$ cat src/rtl/calc_pkg.sv
// Shared definitions for the streaming calculator core: op codes, FSM states
// and flag bit positions.
package calc_pkg;

  typedef enum logic [3:0] {
    OP_ADD  = 4'd0,
    OP_SUB  = 4'd1,
    OP_AND  = 4'd2,
    OP_OR   = 4'd3,
    OP_XOR  = 4'd4,
    OP_NAND = 4'd5,
    OP_NOR  = 4'd6,
    OP_XNOR = 4'd7,
    OP_SHL  = 4'd8,
    OP_SHR  = 4'd9,
    OP_ASR  = 4'd10,
    OP_ROL  = 4'd11
  } op_e;

  typedef enum logic [1:0] {
    ST_LOAD_A = 2'd0,
    ST_LOAD_B = 2'd1,
    ST_EXEC   = 2'd2,
    ST_SEND   = 2'd3
  } state_e;

  localparam int unsigned FLAG_Z = 0;
  localparam int unsigned FLAG_N = 1;
  localparam int unsigned FLAG_C = 2;
  localparam int unsigned FLAG_V = 3;

  localparam logic [3:0] ILLEGAL_OP_MIN = 4'd12;

endpackage

$ cat src/rtl/alu_param.sv
// Combinational WIDTH-bit ALU producing the result, {V,C,N,Z} flags and an
// illegal-op indication.
module alu_param
  import calc_pkg::*;
#(
  parameter int unsigned WIDTH = 16
) (
  input  logic [3:0]       op,
  input  logic [WIDTH-1:0] a,
  input  logic [WIDTH-1:0] b,
  output logic [WIDTH-1:0] y,
  output logic [3:0]       flags,
  output logic             illegal
);

  localparam int unsigned SW = $clog2(WIDTH);

  logic [SW-1:0]      amt;
  logic [WIDTH:0]     ext;
  logic [2*WIDTH-1:0] rot;
  logic               carry;
  logic               ovf;

  assign amt = b[SW-1:0];

  // Shifts run on WIDTH+1 bits so the last bit shifted out lands in the spare bit.
  always_comb begin
    y       = '0;
    ext     = '0;
    rot     = '0;
    carry   = 1'b0;
    ovf     = 1'b0;
    illegal = 1'b0;
    flags   = '0;
    if (op >= ILLEGAL_OP_MIN) begin
      illegal = 1'b1;
    end else begin
      case (op)
        OP_ADD: begin
          ext   = {1'b0, a} + {1'b0, b};
          y     = ext[WIDTH-1:0];
          carry = ext[WIDTH];
          ovf   = (a[WIDTH-1] == b[WIDTH-1]) && (y[WIDTH-1] != a[WIDTH-1]);
        end
        OP_SUB: begin
          ext   = {1'b0, a} - {1'b0, b};
          y     = ext[WIDTH-1:0];
          carry = ext[WIDTH];
          ovf   = (a[WIDTH-1] != b[WIDTH-1]) && (y[WIDTH-1] != a[WIDTH-1]);
        end
        OP_AND:  y = a & b;
        OP_OR:   y = a | b;
        OP_XOR:  y = a ^ b;
        OP_NAND: y = ~(a & b);
        OP_NOR:  y = ~(a | b);
        OP_XNOR: y = ~(a ^ b);
        OP_SHL: begin
          ext   = {1'b0, a} << amt;
          y     = ext[WIDTH-1:0];
          carry = ext[WIDTH];
        end
        OP_SHR: begin
          ext   = {a, 1'b0} >> amt;
          y     = ext[WIDTH:1];
          carry = ext[0];
        end
        OP_ASR: begin
          ext   = $signed({a, 1'b0}) >>> amt;
          y     = ext[WIDTH:1];
          carry = ext[0];
        end
        OP_ROL: begin
          rot = {a, a} << amt;
          y   = rot[2*WIDTH-1:WIDTH];
        end
        default: ;
      endcase
      flags[FLAG_Z] = (y == '0);
      flags[FLAG_N] = y[WIDTH-1];
      flags[FLAG_C] = carry;
      flags[FLAG_V] = ovf;
    end
  end

endmodule

$ cat src/rtl/calc_stream_core.sv
// Byte-streamed calculator: loads A and B LSB first, executes one ALU op,
// then streams the result back with valid/ready back-pressure.
module calc_stream_core
  import calc_pkg::*;
#(
  parameter int unsigned WIDTH = 16
) (
  input  logic       clk,
  input  logic       rst,
  input  logic [3:0] op,
  input  logic [7:0] in_data,
  input  logic       in_valid,
  output logic       in_ready,
  output logic [7:0] out_data,
  output logic       out_valid,
  input  logic       out_ready,
  output logic [3:0] flags,
  output logic       err,
  output logic       busy
);

  localparam int unsigned NB = WIDTH / 8;
  localparam int unsigned IW = $clog2(NB) + 1;
  localparam logic [IW-1:0] LAST = IW'(NB - 1);

  state_e           state, state_d;
  logic [IW-1:0]    idx, idx_d;
  logic [IW+2:0]    ofs;
  logic [3:0]       op_q, op_d;
  logic [WIDTH-1:0] a_q, a_d, b_q, b_d, res_q, res_d;
  logic [WIDTH-1:0] byte_mask, byte_in;
  logic [3:0]       flags_d;
  logic             err_d, in_ready_d, out_valid_d, busy_d;
  logic [7:0]       out_data_d;
  logic [WIDTH-1:0] alu_y;
  logic [3:0]       alu_flags;
  logic             alu_illegal;
  logic             in_fire, out_fire;

  alu_param #(.WIDTH(WIDTH)) u_alu (
    .op      (op_q),
    .a       (a_q),
    .b       (b_q),
    .y       (alu_y),
    .flags   (alu_flags),
    .illegal (alu_illegal)
  );

  assign ofs       = {idx, 3'b000};
  assign byte_mask = WIDTH'(8'hFF) << ofs;
  assign byte_in   = WIDTH'(in_data) << ofs;
  assign in_fire   = in_valid && in_ready;
  assign out_fire  = out_valid && out_ready;

  // Next-state logic; outputs are registered from the next state.
  always_comb begin
    state_d = state;
    idx_d   = idx;
    op_d    = op_q;
    a_d     = a_q;
    b_d     = b_q;
    res_d   = res_q;
    flags_d = flags;
    err_d   = err;
    case (state)
      ST_LOAD_A: begin
        if (in_fire) begin
          a_d = (a_q & ~byte_mask) | byte_in;
          if (idx == '0) op_d = op;
          if (idx == LAST) begin
            state_d = ST_LOAD_B;
            idx_d   = '0;
          end else begin
            idx_d = idx + IW'(1);
          end
        end
      end
      ST_LOAD_B: begin
        if (in_fire) begin
          b_d = (b_q & ~byte_mask) | byte_in;
          if (idx == LAST) begin
            state_d = ST_EXEC;
            idx_d   = '0;
          end else begin
            idx_d = idx + IW'(1);
          end
        end
      end
      ST_EXEC: begin
        res_d   = alu_y;
        flags_d = alu_flags;
        err_d   = alu_illegal;
        state_d = ST_SEND;
        idx_d   = '0;
      end
      ST_SEND: begin
        if (out_fire) begin
          if (idx == LAST) begin
            state_d = ST_LOAD_A;
            idx_d   = '0;
          end else begin
            idx_d = idx + IW'(1);
          end
        end
      end
      default: state_d = ST_LOAD_A;
    endcase

    in_ready_d  = (state_d == ST_LOAD_A) || (state_d == ST_LOAD_B);
    out_valid_d = (state_d == ST_SEND);
    out_data_d  = out_valid_d ? 8'(res_d >> {idx_d, 3'b000}) : 8'h00;
    busy_d      = (state_d != ST_LOAD_A) || (idx_d != '0);
  end

  always_ff @(posedge clk) begin
    if (rst) begin
      state     <= ST_LOAD_A;
      idx       <= '0;
      op_q      <= '0;
      a_q       <= '0;
      b_q       <= '0;
      res_q     <= '0;
      flags     <= '0;
      err       <= 1'b0;
      in_ready  <= 1'b1;
      out_valid <= 1'b0;
      out_data  <= 8'h00;
      busy      <= 1'b0;
    end else begin
      state     <= state_d;
      idx       <= idx_d;
      op_q      <= op_d;
      a_q       <= a_d;
      b_q       <= b_d;
      res_q     <= res_d;
      flags     <= flags_d;
      err       <= err_d;
      in_ready  <= in_ready_d;
      out_valid <= out_valid_d;
      out_data  <= out_data_d;
      busy      <= busy_d;
    end
  end

endmodule

$ cat config.mk
export PLATFORM = asap7
export DESIGN_NAME = calc_stream_core
export DESIGN_NICKNAME = d
export VERILOG_FILES = /design/src/rtl/calc_pkg.sv /design/src/rtl/alu_param.sv /design/src/rtl/calc_stream_core.sv
export SDC_FILE = /design/constraint.sdc
export NUM_CORES = 1
export LEC_CHECK = 0
export BUFFER_PORTS_ARGS = -buffer_cell BUFx3_ASAP7_75t_R
export CORE_MARGIN = 3
export CORE_UTILIZATION = 60
export CORNER = TC
export DETAILED_ROUTE_END_ITERATION = 10
export GPL_TIMING_DRIVEN = 0
export MAX_ROUTING_LAYER = M5
export PLACE_DENSITY_LB_ADDON = 0.3
export SLEW_MARGIN = 10
export SYNTH_ARGS = -nofsm -noshare
export SYNTH_HDL_FRONTEND = slang
export SYNTH_SLANG_ARGS = --single-unit
$ cat constraint.sdc
# times in ps, capacitances in fF
create_clock -name clk -period 1260 [get_ports clk]
set_input_delay 252 -clock clk [delete_from_list [all_inputs] [get_ports clk]]
set_output_delay 252 -clock clk [all_outputs]
set_load 0.5 [all_outputs]
==> metrics <==
status=completed; Starting Density=61.90%; most instantiated cells after synthesis=OA211x2 (114), NAND2x1 (98), AO21x1 (95); Sum Neg Setup Slack=0 ps; PortBufs=30; number of global-route vias before repair=9,871; CP Capture Type=flip-flop; first-pass GRT wire length=5.753 mm; Residual DRC=0; CP Launch Type=flip-flop; Die Height=20.73 um; share of layout cells above drive strength 1=46.36%; DR vias=11,810; min-delay worst type=reg -> reg; Seq pwr share=27.1%; Worst Tran Pin Value=103.0 ps; # Post-CTS Setup Buffers=0; Period minus WS final=554.5 ps; 1st-pass router iterations=4; Yosys reg bits=72; Core Area=210.2 um2; Internal Power=170.2 uW; die area=429.5 um2; PD cells=2011 nW/um2; final setup fails=0; Total GRT Usage=13.74%; post_cts resized=0; WL final=4.000 mm; HPWL Detailed=3.155 mm; area delta synth->final=6.041%; FFs w/ async S/R, synth=0%; clk_skew=5.259 ps; clk root buf=BUFx4; antenna-violating nets left=0; synth unique cells=48; worst reg2reg setup slack=705 ps; Ant. Diodes=0; Main synth FF type=DFFHQNx1; hold buffer count at cts=0; Pwr Total=277.5 uW; Core Rows=53; Max H-tree Level=3; Net Sw Frac=38.62%; clock buffer count from CTS=9; Synthesis Warnings=1; Max Cap Viol=0; Slew headroom=67.81%; Clk pwr share=20.5%; cell taking the most area after synthesis=DFFHQNx1; Area contributors post-synth=DFFHQNx1 (16%), OA211x2 (10%), NAND2x1 (6.6%); Syn Area/Cell=0.1157 um2; Via density=9.260; Wirelength per Cell=3.137 um; Crit Path Max Fanout=10; register area share after synthesis=16.14%; Max Clock Freq=1803 MHz; WP data required=1315 ps; Max clock buf depth=2; Synth Cell Area=130.1 um2; net switching power=107.2 uW; Net count, final=1,183; RSZ-0062 raised after global routing=false; WS Path Type=reg -> reg; period utilization=44.01%; width of the chip=20.73 um; Worst Path Arrival=609 ps; largest net degree at the start of global routing=13; DR iter-0 viols=410; Clock Sinks=72; worst vdd ir=1.124 mV; CTS clk-pin slew, worst paths=24 ps; Logic pwr share=52.4%; Synth Net Count=1,142; area share of the largest cell type after synthesis=16.14%; GP Congestion=0.7565; final hold viol count=0; IO Count=32; gr ovfl total=0; cell count after synthesis=1,124; Clk Latency, worst-skew pair=67 ps; Leak=139.5 nW; count leader, synth=OA211x2; CTS tree=built; Slew Viols, Final=0
## layer usage
layer | routed length [um] | track usage [%]
M2 | 1213 | 22.66
M3 | 1925 | 21.74
M4 | 727 | 4.368
M5 | 133 | 2.252
M6 | 0 | -
M7 | 0 | -
## state kept, by name, summed over array words and instances (netlist names)
register and flops:
a_q 16, b_q 16, busy 1, err 1, flags 4, idx 2
in_ready 1, op_q 4, out_data 8, out_valid 1, res_q 16, state 2
## logic make-up (layout without fill, tap and decap cells)
group / Yosys count / after routing / synth area share (%)
compound gates: 446 / 446 / 41.15
simple gates: 359 / 359 / 24.96
buf+inv: 174 / 219 / 9.223
flops: 72 / 72 / 16.14
xor+xnor: 47 / 47 / 5.794
fa+ha+maj: 26 / 26 / 2.735
## worst max-delay path, cell delays in order (launching register included)
cell and delay, ps:
DFFHQNx1 69, INVx1 28, BUFx2 41, BUFx2 41
AND2x2 30, FAx1 29, INVx1 17, MAJx2 30
MAJx2 35, AOI21x1 18, XNOR2x2 37, AO22x1 32
OR4x1 44, NOR3x1 16, AND5x1 43, AO32x2 29
## power groups by stage
stage                     clock network [mW]  logic, mW  registers, mW
after global placement                     0      0.141         0.0780
after floorplan                            0      0.121         0.0772
final                                 0.0569      0.145         0.0752
after global routing                  0.0589      0.148         0.0753
after CTS                             0.0569      0.142         0.0751
after detailed placement                   0      0.142         0.0780
## final timing paths
| path | startpoint | to | cells past startpoint |
|---|---|---|---|
| setup / recovery | b_q[0] | flags[0] | 15 |
| hold / removal | res_q[1] | res_q[1] | 3 |
| setup reg to reg | b_q[0] | flags[0] | 15 |
| hold reg to reg | res_q[1] | res_q[1] | 3 |
## layout by cell type (no fill, tap or decap), types with 25 or more instances in the layout
master    Yosys  final
OAI21x1      25     25
OR2x2        38     38
NAND2x1      98     98
AND3x1       27     27
OR3x1        47     47
AO21x1       95     95
XNOR2x2      29     29
OA211x2     114    114
AND2x2       56     56
DFFHQNx1     72     72
NOR2x1       51     51
INVx1        60     60
OA21x2       67     67
BUFx2        91     91
BUFx3         9     39
## cell type report
cell class	count	area, um2
Buffer	111	9.171
Timing Repair Buffer	30	2.624
Inverter	63	2.829
Tap cell	106	3.091
Sequential cell	72	21.00
Clock inverter	2	0.1750
Multi-Input combinational cell	878	97.10
Clock buffer	13	1.968
Fill cell	1190	72.23
## metrics by stage
step	setup slack [ps]	instances	util [%]	hold slack, ps	area (um2)
after floorplan	751.5	1124	-	61.60	130.1
after global placement	712.1	1260	64.62	62.95	135.8
after detailed placement	712.4	1260	64.62	63.10	135.8
after CTS	713.5	1275	65.64	63.62	138.0
after global routing	695.9	1275	65.64	65.36	138.0
final	705.5	1275	65.64	63.18	138.0
Power figures use the tool's default switching activity.
